File: config.mk
export PLATFORM = asap7
export DESIGN_NAME = mac_fir_sequencer
export DESIGN_NICKNAME = d
export VERILOG_FILES = /design/src/rtl/mac_seq_pkg.sv /design/src/rtl/fir_delay_line.sv /design/src/rtl/mac_fir_sequencer.sv
export SDC_FILE = /design/constraint.sdc
export NUM_CORES = 1
export LEC_CHECK = 0
export BUFFER_PORTS_ARGS = -buffer_cell BUFx2_ASAP7_75t_R
export CAP_MARGIN = 20
export CORE_ASPECT_RATIO = 1.1
export CORE_MARGIN = 2
export CORE_UTILIZATION = 35
export CORNER = BC
export CTS_CLUSTER_DIAMETER = 10
export DETAILED_ROUTE_END_ITERATION = 7
export GPL_TIMING_DRIVEN = 1
export MAX_ROUTING_LAYER = M5
export PLACE_DENSITY = 0.64
export SLEW_MARGIN = 15
export SYNTH_ARGS = -nofsm -noshare
export SYNTH_HDL_FRONTEND = slang
export SYNTH_SLANG_ARGS = --single-unit
File: constraint.sdc
# times in ps, capacitances in fF
create_clock -name clk -period 290 [get_ports clk]
set_input_delay 29 -clock clk [delete_from_list [all_inputs] [get_ports clk]]
set_output_delay 29 -clock clk [all_outputs]
set_load 1 [all_outputs]
File: src/rtl/mac_seq_pkg.sv
// mac_seq_pkg: shared state encoding, width defaults and index-width helper for the FIR sequencer
package mac_seq_pkg;
  typedef enum logic [1:0] {IDLE, ISSUE, WAIT, DONE} state_t;
  localparam int DW_DEF = 16;
  localparam int AW_DEF = 32;
  function automatic int tap_w(input int n);
    return n > 1 ? $clog2(n) : 1;
  endfunction
endpackage

File: src/rtl/fir_delay_line.sv
// fir_delay_line: NTAPS x DW circular sample buffer, newest sample at head
//   clk, reset : clock, synchronous active-high reset (clears head and all entries)
//   push, din  : write din at head+1 and advance head
//   rel, dout  : dout = x[head - rel mod NTAPS]
module fir_delay_line
  import mac_seq_pkg::*;
#(
  parameter int NTAPS = 8,
  parameter int DW = DW_DEF
) (
  input  logic                     clk,
  input  logic                     reset,
  input  logic                     push,
  input  logic [DW-1:0]            din,
  input  logic [tap_w(NTAPS)-1:0]  rel,
  output logic [DW-1:0]            dout
);
  localparam int TW = tap_w(NTAPS);
  localparam logic [TW:0] N = (TW+1)'(NTAPS);
  logic [DW-1:0] mem [NTAPS];
  logic [TW-1:0] head, wr, rd;
  logic [TW:0] sum;
  // head + NTAPS - rel lies in [1, 2*NTAPS-1], so one conditional subtract wraps it for any NTAPS
  always_comb begin
    wr = head == TW'(NTAPS-1) ? '0 : head + 1'b1;
    sum = {1'b0, head} + N - {1'b0, rel};
    rd = TW'(sum >= N ? sum - N : sum);
    dout = mem[rd];
  end
  always_ff @(posedge clk) begin
    if (reset) begin
      head <= '0;
      for (int i = 0; i < NTAPS; i++) mem[i] <= '0;
    end else if (push) begin
      mem[wr] <= din;
      head <= wr;
    end
  end
endmodule

File: src/rtl/mac_fir_sequencer.sv
// mac_fir_sequencer: direct-form FIR that time-multiplexes one external A*B+C MAC over NTAPS taps
//   clk, reset                  : clock, synchronous active-high reset
//   s_valid/s_ready/s_data      : input sample stream (accepted only in IDLE)
//   coef_we/coef_addr/coef_data : coefficient write port (honoured only in IDLE)
//   mac_a/mac_b/mac_c           : MAC operands (sample, coefficient, running sum), 0 when idle
//   mac_result                  : MAC output, valid MAC_LATENCY cycles after operands are driven
//   m_valid/m_ready/m_data      : filter output stream, held until handshake
//   busy                        : high whenever not IDLE
module mac_fir_sequencer
  import mac_seq_pkg::*;
#(
  parameter int NTAPS = 8,
  parameter int MAC_LATENCY = 2,
  parameter int DW = DW_DEF,
  parameter int AW = AW_DEF
) (
  input  logic                       clk,
  input  logic                       reset,
  input  logic                       s_valid,
  output logic                       s_ready,
  input  logic [DW-1:0]              s_data,
  input  logic                       coef_we,
  input  logic [$clog2(NTAPS)-1:0]   coef_addr,
  input  logic [DW-1:0]              coef_data,
  output logic [DW-1:0]              mac_a,
  output logic [DW-1:0]              mac_b,
  output logic [AW-1:0]              mac_c,
  input  logic [AW-1:0]              mac_result,
  output logic                       m_valid,
  input  logic                       m_ready,
  output logic [AW-1:0]              m_data,
  output logic                       busy
);
  localparam int TW = tap_w(NTAPS);
  localparam int WW = tap_w(MAC_LATENCY + 1);
  localparam logic [TW-1:0] LAST_TAP = TW'(NTAPS - 1);
  localparam logic [WW-1:0] LAST_WAIT = WW'(MAC_LATENCY - 1);
  state_t state, state_nx;
  logic [TW-1:0] tap;
  logic [WW-1:0] wcnt;
  logic [AW-1:0] acc;
  logic [DW-1:0] coef [NTAPS];
  logic [DW-1:0] x_tap;
  logic accept, wait_done, active;
  assign accept = state == IDLE && s_valid;
  assign wait_done = state == WAIT && wcnt == LAST_WAIT;
  fir_delay_line #(.NTAPS(NTAPS), .DW(DW)) u_dl (
    .clk  (clk),
    .reset(reset),
    .push (accept),
    .din  (s_data),
    .rel  (tap),
    .dout (x_tap)
  );
  always_ff @(posedge clk) state <= reset ? IDLE : state_nx;
  always_comb begin
    state_nx = state;
    case (state)
      IDLE:    state_nx = s_valid ? ISSUE : IDLE;
      ISSUE:   state_nx = WAIT;
      WAIT:    state_nx = !wait_done ? WAIT : tap == LAST_TAP ? DONE : ISSUE;
      DONE:    state_nx = m_ready ? IDLE : DONE;
      default: state_nx = IDLE;
    endcase
  end
  // operands come straight from tap/acc, which stay frozen through ISSUE and WAIT
  always_comb begin
    active = state == ISSUE || state == WAIT;
    s_ready = state == IDLE;
    busy = state != IDLE;
    mac_a = active ? x_tap : '0;
    mac_b = active ? coef[tap] : '0;
    mac_c = active ? acc : '0;
  end
  always_ff @(posedge clk) begin
    if (reset) begin
      tap <= '0;
      wcnt <= '0;
      acc <= '0;
      m_valid <= 1'b0;
      m_data <= '0;
      for (int i = 0; i < NTAPS; i++) coef[i] <= '0;
    end else begin
      if (state == IDLE && coef_we) coef[coef_addr] <= coef_data;
      if (accept) begin
        tap <= '0;
        acc <= '0;
      end
      wcnt <= state == WAIT ? wcnt + 1'b1 : '0;
      if (wait_done) begin
        acc <= mac_result;
        if (tap != LAST_TAP) tap <= tap + 1'b1;
        else begin
          m_data <= mac_result;
          m_valid <= 1'b1;
        end
      end
      if (state == DONE && m_ready) m_valid <= 1'b0;
    end
  end
endmodule

### Word-level counts from Yosys, hierarchy flattened

Memory sizes are Yosys's and may differ from the RTL's. A register that Yosys moved wholly into a read port is not among the register bits.
Cells that the tools add are included.

* output and inout bits: 99
* input port bits: 72
* word-level logic and storage cells: 68
* memories: 2
* bits in registers: 75
* memory bits (writable): 256

* multiplexer cells: 30
* add/sub/neg operators: 6
* magnitude comparators: 1
* equal/unequal tests: 7
* reductions and logical operators: 13
* bitwise gates (word level): 2

Memory list
* coef: words 8, bits a word 16, read ports 1, clocked after Yosys merged registers in 1, wr ports 8, line mac_fir_sequencer.sv:42 `logic [DW-1:0] coef [NTAPS];`
* u_dl.mem: words 8, bits a word 16, read ports 1, clocked after Yosys merged registers in 0, wr ports 8, line fir_delay_line.sv:20 `logic [DW-1:0] mem [NTAPS];`

Operators with widths (count)
* 2-to-1 mux 32 bit: 3
* 2-to-1 mux 16 bit: 4
* OR reduction 16 bit: 2
* 2-to-1 mux 3 bit: 8
* 2-to-1 mux 1 bit: 11
* case mux 2 bit (4 select lines): 1
* adder 3 x 1 -> 3 bit, second input constant: 2
* equality test 3 bit, second input constant: 2
* 2-to-1 mux 2 bit: 3
* adder 3 x 4 -> 4 bit, second input constant: 1
* equality test 2 x 1 -> 1 bit, second input constant: 2
* equality test 2 bit, second input constant: 2
* greater-or-equal comparator 4 bit, second input constant: 1
* logical AND 1 bit: 4
* nonzero test 2 bit: 2
* OR reduction 2 bit: 2
* subtractor 4 x 3 -> 4 bit: 1
* != test 3 bit, second input constant: 1
* subtractor 3 x 1 -> 3 bit, second input constant: 1
* adder 2 x 1 -> 2 bit, second input constant: 1
* logical NOT 2 bit: 1
* NOT 1 bit: 2
* AND reduction 2 bit: 1
* logical OR 1 bit: 1

### Logic depth before layout (Yosys ltp)

Gate-level depths: netlist of run 1.

* word-level depth: 7
* depth in mapped cells: 10
* gate-level depth less buffers: 7

### Hierarchy

From an unflattened synthesis of run 1, not the netlist that was laid out.

* cell total of the unflattened synthesis: 1775
* area, all modules: 234.607 um^2

By module, submodules not included
* mac_fir_sequencer: seq. area each 58.320 um^2, cells an instance 1052, area each 139.618 um^2, instances 1
* fir_delay_line: seq. area each 38.200 um^2, cells an instance 723, area each 94.989 um^2, instances 1

### Worst setup path before layout of run 1

Ideal clock, no wire load.

* kind: reg2out
* from: reg tap[0]
* to: out mac_a[10]
* data arrival time: 237.7 ps
* buffers on the path: 3
* cell stages (with the launch flop): 11
* slack: 23.3 ps
* data required time: 261.0 ps
* cells stage by stage: DFFHQNx1 > BUFx3 > INVx1 > NAND2x1 > FAx1 > BUFx2 > BUFx2 > NAND2x1 > OA211x2 > AO21x1 > AO22x1

* cells in the longest elaborated chain, start to end: 5

RTL lines
* start, declared: line mac_fir_sequencer.sv:39 `logic [TW-1:0] tap;`
* start signal, assigned: line mac_fir_sequencer.sv:92 `if (tap != LAST_TAP) tap <= tap + 1'b1;`
* subtractor 4 x 3 -> 4 bit *: line fir_delay_line.sv:26 `sum = {1'b0, head} + N - {1'b0, rel};`
* greater-or-equal comparator 4 bit or subtractor 3 x 1 -> 3 bit (tied branches): line fir_delay_line.sv:27 `rd = TW'(sum >= N ? sum - N : sum);`
* 2-to-1 mux 3 bit *: line fir_delay_line.sv:27
* memory read (8 x 16 bit) *
* 2-to-1 mux 16 bit *: line mac_fir_sequencer.sv:71 `mac_a = active ? x_tap : '0;`
* end, declared: line mac_fir_sequencer.sv:25 `output logic [DW-1:0] mac_a,`

Every way passes the cells marked *; elsewhere a longest branch is shown, timed or not.

### Worst setup path in the final report of run 1

* from: reg tap[0]
* to: out mac_a[7]

Same word-level chain as after synthesis.

==> results of run 1 <==
cell usage in the layout, fill, tap and decap left out, drive strengths merged, types with 3 or more instances in the layout:
cell,Yosys,layout
AND2,10,10
AND3,34,34
AND4,5,5
AO21,97,97
AO22,16,16
AO33,32,32
AOI21,34,34
AOI211,3,3
BUF,172,438
CKINVDC,0,4
DFFHQN,331,331
INV,115,121
NAND2,251,251
NOR2,100,100
OA21,228,228
OA211,81,81
OAI21,161,161
OAI22,48,48
OR2,6,6
OR3,35,35
OR4,4,4
OR5,9,9
XNOR2,5,5
XOR2,4,4
registers in the layout, indices dropped and copies added, names as in the netlist:
register	flops
tap	3
coef	128
m_data	32
u_dl.head	3
wcnt	2
state	2
u_dl.mem	128
acc	32
m_valid	1
worst register-to-register path, delay by kind of cell, from the launching register on:
kind	cells	stage delay [ps]
simple gates	3	130
flops	1	59
compound gates	1	33
buf+inv	1	22
layer usage:
layer  up-vias  part of all wire  track usage  routed length (um)
M6           0                 0            -                   0
M4         156             0.080      0.01556                 457
M5           0             0.030      0.01556                 174
M2        9628              0.38       0.1665                2192
M3         896              0.51       0.1613                2918
M1        6662                 -            -                   -
M7           -                 0            -                   0
path summary, 6_finish.rpt:
path	start	end	slack (ps)	cells after the start
max	tap[0]	mac_a[7]	-45	11
min	mac_result[0]	acc[0]	0.5	5
max reg2reg	state[0]	coef[3][12]	45	5
min reg2reg	u_dl.mem[3][2]	u_dl.mem[3][2]	46	2
power groups by stage:
| stage | clock network (W) | logic, W | registers [W] |
|---|---|---|---|
| floorplan | 0 | 0.000321 | 0.00190 |
| global placement | 0 | 0.000404 | 0.00190 |
| detailed placement | 0 | 0.000407 | 0.00190 |
| CTS | 0.00145 | 0.000482 | 0.00185 |
| global route | 0.00150 | 0.000505 | 0.00185 |
| finish | 0.00144 | 0.000485 | 0.00184 |
through the flow:
step / std cells / utilization / total power (W) / area, um2
after CTS: 2257 / 0.4086 / 0.003783 / 271.7
after global routing: 2260 / 0.4095 / 0.003851 / 272.3
final: 2260 / 0.4095 / 0.003772 / 272.3
after global placement: 2036 / 0.3706 / 0.002305 / 246.4
after floorplan: 1784 / - / 0.002218 / 235.0
after detailed placement: 2036 / 0.3706 / 0.002309 / 246.4
area by class of cell:
| cell class | count | area share |
|---|---|---|
| clock buffer | 26 | 0.02699 |
| clock inverter | 10 | 0.007336 |
| inverter | 115 | 0.01880 |
| multi-input combinational | 1166 | 0.4444 |
| sequential | 331 | 0.3545 |
| tap | 200 | 0.02142 |
| timing repair buffer | 412 | 0.1265 |
repair_timing:
action,4_1_cts,5_1_grt
pin swaps,2,2
cloned,12,0
setup buffers,2,1
hold buffers,171,2
setup endpoints to repair,32,32
gates resized for setup,61,9
endpoints found under the hold margin,324,2
cell families (layout without fill, tap and decap cells):
group                      count (synthesis)  after routing  share of synthesized area
AOI/OAI and AO/OA                        701            701                     0.3336
and+or+nand+nor                          455            455                     0.1717
DFF                                      331            331                     0.4108
buffers and inverters                    287            563                    0.07694
xor gates and xnor gates                   9              9                   0.006143
adders and majority gates                  1              1                  0.0008687
==> impl_metrics.yaml, run 1 <==
pwr:
  switchingPower_w: 0.001008
  pwr-share-clk: 0.382
  combPwrFrac: 0.129
  switching_share: 0.2671
  p_leak_nw: 185.7
  p_int_w: 0.002765
  seqPwrFrac: 0.489
  power.density_nw_per_um2: 13860
  vdd_ir_drop_max_mv: 4.689
clock_tree:
  cts_made_buffers: 21
  htreeDepth: 1
  path_clk_slew_ps: 19
  clk_latency_ps: 70
  clockBufferDepth: 3
  cts_tree: "built"
  numClockSinks: 331
  root_buffer: "BUFx8"
setup_path:
  critPathTopFamily: "buffers and inverters"
  cp.arrival_ps: 306
  path_class: "flip-flop to output pin"
  crit_fanout: 8
  end_kind: "output pin"
  critPathRequiredTime_ps: 261
  max_stage_delay_ps: 42
  start_kind: "flip-flop"
  crit_chain: "INVx2 -> NAND2x2 -> FAx1 -> BUFx3 -> BUFx6f -> BUFx12f -> NAND2x1 -> OA211x2 -> AO21x1 -> AO22x2 -> BUFx3"
  crit_slowest_cell: "DFFHQNx1"
  cp_common_cell: "BUFx3"
  critical_path_buf_inv_count: 5
die:
  core_um2: 664.8
  io_pins: 171
  fp.dieH_um: 31.17
  die_w_um: 28.70
  start_util: 0.3534
  rows: 100
  dieArea_um2: 894.8
sta:
  rsz0062_at_grt: "true"
  layout_min_cycle_time_ps: 335.4
  maxSlewHeadroom: 0.4969
  finClkSkew_ps: 6.666
  holdWs_ps: 0.5307
  worst_slack_ps: -45.44
  tightest_slew_ps: 161.0
  hold_viol_final: 0
  finalSetupViolations: 32
  tns_ps: -1133
  post-route-period-util: 1.157
  drv_slew: 0
  max_freq_ghz: 2.981
route:
  finalWirelength_um: 5743
  via_per_inst: 7.673
  drtAntennaViolNets: 0
  drtIter0Drc: 405
  drcViolationCount: 0
  vias: 17340
  firstDrtPassIters: 4
  wl_per_cell_um: 2.541
logic_synthesis:
  syn-num-nets: 1857
  synth.top_cells.by_area: "DFFHQNx1, OA21x2, NAND2x1"
  ys_seq_area_frac: 0.4108
  synth_top_cells_by_count: "DFFHQNx1, NAND2x1, OA21x2"
  postSynthCellCount: 1784
  async_flop_share: 0
  ys_warn_count: 1
  synth_cell_types: 30
  synth_area_um2: 235.0
  yosys_register_bits: 331
  syn-mean-instance-area_um2: 0.1317
  synth_area_leader_cell: "DFFHQNx1"
  synth_most_common_cell: "DFFHQNx1"
  ys.flop_type: "DFFHQNx1"
  synth_top_area_share: 0.4108
layout:
  fill_cells: 3091
  drive_above_1_share: 0.4058
  multiInputGateArea_um2: 121.0
  nNetsFinal: 2120
  syn_to_final_growth_pct: 15.88
  num_antenna_cells: 0
  regArea_um2: 96.53
placed_design:
  portBuffers: 170
  post-place-ws_ps: 17.66
  routabilityCongestion: 0.6005
  hpwl_um: 3688
status:
  violations: "setup timing"
  status: "finished, violations left"
grt:
  first_global_vias: 15930
  gr-usage-all-layers: 0.09692
  grt-ovfl-total: 0
  grt_pass1_wl_um: 8731
  grt_max_degree: 72
job:
  maxCapViolCount: 0
hold_path:
  hold_class: "primary input to flip-flop"
(Power assumes the default switching activity.)
==> inputs of run 2 (changes only) <==
--- a/config.mk
+++ b/config.mk
@@ -16,6 +16,7 @@
 export GPL_TIMING_DRIVEN = 1
 export MAX_ROUTING_LAYER = M5
 export PLACE_DENSITY = 0.64
+export SETUP_SLACK_MARGIN = 15.0
 export SLEW_MARGIN = 15
 export SYNTH_ARGS = -nofsm -noshare
 export SYNTH_HDL_FRONTEND = slang
==> impl_metrics.yaml, run 2 (same netlist as run 1, synthesis figures left out) <==
sta:
  maxSlewHeadroom: 0.4807
  tns_ps: -1130
  drv_slew: 0
  max_freq_ghz: 2.985
  layout_min_cycle_time_ps: 335.0
  rsz0062_at_grt: "true"
  post-route-period-util: 1.155
  hold_viol_final: 0
  finClkSkew_ps: 7.042
  worst_slack_ps: -44.99
  finalSetupViolations: 32
  tightest_slew_ps: 166.2
setup_path:
  max_stage_delay_ps: 42
  path_class: "flip-flop to output pin"
  reg2reg_slack_ps: 45
  crit_fanout: 8
  worstSetupPathDepth: 11
  critical_path_buf_inv_count: 5
  end_kind: "output pin"
  crit_chain: "INVx2 -> NAND2x2 -> FAx1 -> BUFx3 -> BUFx6f -> BUFx12f -> NAND2x1 -> OA211x2 -> AO21x1 -> AO22x2 -> BUFx3"
  r2r-start: "state[0]"
  setup.worst_path.start: "tap[0]"
  cp_common_cell: "BUFx3"
  reg2reg_depth: 5
  crit_slowest_cell: "DFFHQNx1"
  start_kind: "flip-flop"
  r2r-end: "coef[3][12]"
  critPathRequiredTime_ps: 261
  cp.arrival_ps: 306
  critPathTopFamily: "buffers and inverters"
hold_path:
  min_to: "acc[0]"
  hold_class: "primary input to flip-flop"
  hold_depth: 5
  hold_start: "mac_result[0]"
route:
  vias: 17300
  drcViolationCount: 0
  firstDrtPassIters: 4
  via_per_inst: 7.651
  wl_m2_um: 2180
  m3WireLength_um: 2930
  top_layer: "M5"
  wl_m4_um: 462
  drtIter0Drc: 421
  drtAntennaViolNets: 0
  finalWirelength_um: 5747
  wl_per_cell_um: 2.542
grt:
  grt-ovfl-total: 0
  gr-usage-all-layers: 0.09692
  grt_pass1_wl_um: 8731
  first_global_vias: 15930
  grt_max_degree: 72
layout:
  design_area_um2: 272.4
  drive_above_1_share: 0.4066
  nNetsFinal: 2121
  syn_to_final_growth_pct: 15.92
  reg.largest.list: "coef: 128 flops, u_dl.mem: 128 flops"
  fill_cells: 3092
  final_cell_mix: "DFFHQNx1, BUFx2, NAND2x1"
  num_antenna_cells: 0
die:
  rows: 100
  start_util: 0.3534
  die_w_um: 28.70
  dieArea_um2: 894.8
  core_um2: 664.8
  fp.dieH_um: 31.17
  io_pins: 171
placed_design:
  portBuffers: 170
  routabilityCongestion: 0.6005
  place_area_um2: 246.4
  hpwl_um: 3688
clock_tree:
  root_buffer: "BUFx8"
  cts_made_buffers: 21
  clockBufferDepth: 3
  numClockSinks: 331
  path_clk_slew_ps: 19
  cts_tree: "built"
  htreeDepth: 1
  clk_latency_ps: 70
job:
  maxCapViolCount: 0
pwr:
  vdd_ir_drop_max_mv: 4.680
  power.density_nw_per_um2: 13850
  p_leak_nw: 185.9
status:
  status: "finished, violations left"
  violations: "setup timing"
[run 2: cell types whose count changed in the layout (fill, tap and decap cells not counted)]
cell and change:
DFFHQNx1 -1, DFFHQNx2 +1, BUFx3 +1
[run 2: metrics by stage]
step           utilization  total power [W]  cells  setup WS (ps)  hold WS (ps)
4_1_cts             0.4086         0.003783   2257         -44.39       0.05414
3_5_place_dp        0.3706         0.002309   2036          17.66         46.15
3_3_place_gp        0.3706         0.002305   2036          17.31         46.08
6_report            0.4097         0.003773   2261         -44.99        0.7796
2_1_floorplan            -         0.002218   1784          23.30         34.17
5_1_grt             0.4097         0.003851   2261         -59.20        0.7836
[run 2: how the worst max path moves through the flow]
stage | end | slack [ps]
floorplan | mac_a[10] | 23
global placement | mac_a[13] | 17
detailed placement | mac_a[4] | 18
CTS | mac_a[8] | -44
global route | mac_a[12] | -59
finish | mac_a[7] | -45
[run 2: layout make-up]
type	count	area (um2)	area share
clock buffers	26	7.348	0.02698
clock inverters	10	1.997	0.007333
inverters	115	5.118	0.01879
multi-input cells	1166	121.0	0.4442
flip-flops and latches	331	96.55	0.3545
well taps	200	5.832	0.02141
repair buffers	413	34.54	0.1268
[run 2: power by group]
| part | internal (W) | switching (W) | leakage, nW |
|---|---|---|---|
| Sequential | 0.00180 | 0.0000465 | 54.5 |
| Clock | 0.000750 | 0.000692 | 8.35 |
| Combinational | 0.000218 | 0.000269 | 123 |
[run 2: repair_timing]
| item | 4_1_cts | 5_1_grt |
|---|---|---|
| gates resized for setup | 62 | 9 |
| endpoints found under the hold margin | 324 | 2 |
| setup endpoints to repair | 35 | 49 |
| hold buffers | 171 | 2 |
| pin swaps | 2 | 2 |
| setup buffers | 2 | 2 |
| cloned | 12 | 0 |
[run 2: routing by layer]
| layer | up-vias | GRT usage |
|---|---|---|
| M7 | - | - |
| M3 | 867 | 0.1613 |
| M2 | 9614 | 0.1665 |
| M1 | 6664 | - |
| M5 | 0 | 0.01556 |
| M4 | 155 | 0.01556 |
| M6 | 0 | - |
[run 2: worst min-delay path: stages]
cell,delay (ps)
BUFx2,11
BUFx2,12
BUFx2,14
NAND2x1,9
AOI21x1,8
==> inputs of run 3 (changes only) <==
--- a/config.mk
+++ b/config.mk
@@ -16,6 +16,7 @@
 export GPL_TIMING_DRIVEN = 1
 export MAX_ROUTING_LAYER = M5
 export PLACE_DENSITY = 0.64
+export REMOVE_ABC_BUFFERS = 1
 export SETUP_SLACK_MARGIN = 15.0
 export SLEW_MARGIN = 15
 export SYNTH_ARGS = -nofsm -noshare
==> impl_metrics.yaml, run 3 (same netlist as run 1, synthesis figures left out) <==
status:
  status: "finished, violations left"
  violations: "setup timing"
route:
  via_per_inst: 7.502
  drtIter0Drc: 341
  vias: 17080
  finalWirelength_um: 5453
  wl_per_cell_um: 2.395
  drtAntennaViolNets: 0
  firstDrtPassIters: 6
  drcViolationCount: 0
die:
  rows: 100
  fp.dieH_um: 31.17
  die_w_um: 28.70
  dieArea_um2: 894.8
  core_um2: 664.8
  start_util: 0.3534
  io_pins: 171
sta:
  drv_slew: 0
  rsz0062_at_grt: "true"
  layout_min_cycle_time_ps: 335.6
  max_freq_ghz: 2.980
  post-route-period-util: 1.157
  tightest_slew_ps: 154.5
  worst_slack_ps: -45.56
  hold_viol_final: 0
  finClkSkew_ps: 7.491
  maxSlewHeadroom: 0.5173
  finalSetupViolations: 31
layout:
  layoutNonFillerInstCount: 2277
  multiInputGateArea_um2: 121.6
  final_util: 0.4146
  nNetsFinal: 2136
  num_antenna_cells: 0
  final_common_cell: "BUFx2"
  reg.largest.list: "coef: 128 flops, u_dl.mem: 128 flops"
  fill_cells: 3090
  syn_to_final_growth_pct: 17.32
  final_cell_mix: "BUFx2, DFFHQNx1, NAND2x1"
  regArea_um2: 96.56
  drive_above_1_share: 0.4145
pwr:
  p_leak_nw: 188.7
  power.density_nw_per_um2: 13910
  seqPwrFrac: 0.482
  vdd_ir_drop_max_mv: 4.882
  switching_share: 0.2725
  p_int_w: 0.002790
  pwr-share-clk: 0.393
  switchingPower_w: 0.001045
  combPwrFrac: 0.126
placed_design:
  hpwl_um: 3577
  dp.cells: 2037
  routabilityCongestion: 0.5841
  portBuffers: 170
setup_path:
  path_class: "flip-flop to output pin"
  start_kind: "flip-flop"
  crit_slowest_cell: "DFFHQNx1"
  critical_path_buf_inv_count: 5
  max_stage_delay_ps: 42
  end_kind: "output pin"
  crit_fanout: 8
  cp.arrival_ps: 307
  crit_chain: "INVx2 -> NAND2x1 -> FAx1 -> BUFx3 -> BUFx12f -> BUFx12f -> NAND2x1 -> OA211x2 -> AO21x1 -> AO22x1 -> BUFx3"
  critPathRequiredTime_ps: 261
  critPathTopFamily: "buffers and inverters"
clock_tree:
  clockBufferDepth: 3
  cts_made_buffers: 23
  htreeDepth: 1
  cts_tree: "built"
  root_buffer: "BUFx8"
  clk_latency_ps: 71
  path_clk_slew_ps: 18
  numClockSinks: 331
hold_path:
  hold_class: "primary input to flip-flop"
grt:
  grt_pass1_wl_um: 8461
  grt_use_m2: 0.1656
  grt_use_m3: 0.1516
  grtUsagem4: 0.01351
  grt_max_degree: 65
  gr-usage-all-layers: 0.09246
  grt-ovfl-total: 0
  grt_busiest_layer: "M2"
  first_global_vias: 15950
job:
  maxCapViolCount: 0
-- run 3: cell count changes in the layout (fill, tap and decap cells not counted), moves of 4 or more --
cell	previous run	this run
AO22x1	11	16
AO22x2	5	0
BUFx2	329	350
BUFx4f	11	3
BUFx6f	14	19
INVx5	4	0
NAND2x1	241	231
NAND2x2	10	20
-- run 3: final timing paths --
| path | startpoint | endpoint | slack [ps] | cells after the start |
|---|---|---|---|---|
| min | s_data[5] | u_dl.mem[2][5] | 3 | 4 |
| max | tap[0] | mac_a[12] | -46 | 11 |
| min reg2reg | u_dl.mem[7][5] | u_dl.mem[7][5] | 46 | 2 |
| max reg2reg | state[0] | coef[3][2] | 43 | 6 |
-- run 3: layer usage --
metal  vias to the layer above  wire length [um]
M7                           -                 0
M6                           0                 0
M5                           0               126
M4                         132               375
M3                         793              2738
M2                        9463              2211
M1                        6695                 -
-- run 3: worst register-to-register path, delay by kind of cell (launching register included) --
kind / cells / stage delay (ps)
DFF: 1 / 64
buffers and inverters: 2 / 59
AOI/OAI and AO/OA: 1 / 12
and+or+nand+nor: 3 / 101
-- run 3: layout make-up --
| class | instances | share of cell area |
|---|---|---|
| tap | 200 | 0.02116 |
| clock buffer | 28 | 0.02724 |
| timing repair buffer | 426 | 0.1303 |
| sequential | 331 | 0.3503 |
| inverter | 115 | 0.01835 |
| multi-input combinational | 1166 | 0.4412 |
| clock inverter | 11 | 0.01153 |
-- run 3: per-stage QoR --
stage,instance area [um2],total power [W],TNS (ps),setup WS [ps],hold slack [ps]
final,275.7,0.003836,-804.2,-45.56,3.286
after global routing,275.7,0.003923,-1239,-59.27,0.005822
after CTS,274.0,0.003845,-734.5,-46.49,0.01994
after detailed placement,246.8,0.002305,0,15.12,46.39
after global placement,246.8,0.002301,0,19.61,46.06
after floorplan,221.9,0.002215,-42109,-1675,23.73
-- run 3: power by group through the flow --
stage / sequential, W / clock (W) / combinational, W
global route: 0.00185 / 0.00157 / 0.000504
CTS: 0.00185 / 0.00152 / 0.000474
detailed placement: 0.00190 / 0 / 0.000402
floorplan: 0.00190 / 0 / 0.000313
global placement: 0.00190 / 0 / 0.000398
finish: 0.00185 / 0.00151 / 0.000483
-- run 3: timing repair --
action	4_1_cts	5_1_grt
endpoints found under the setup margin	60	60
cloned	5	0
hold buffers	188	4
setup buffers	2	2
pin swaps	2	1
gates resized for setup	60	22
hold endpoints to repair	324	5
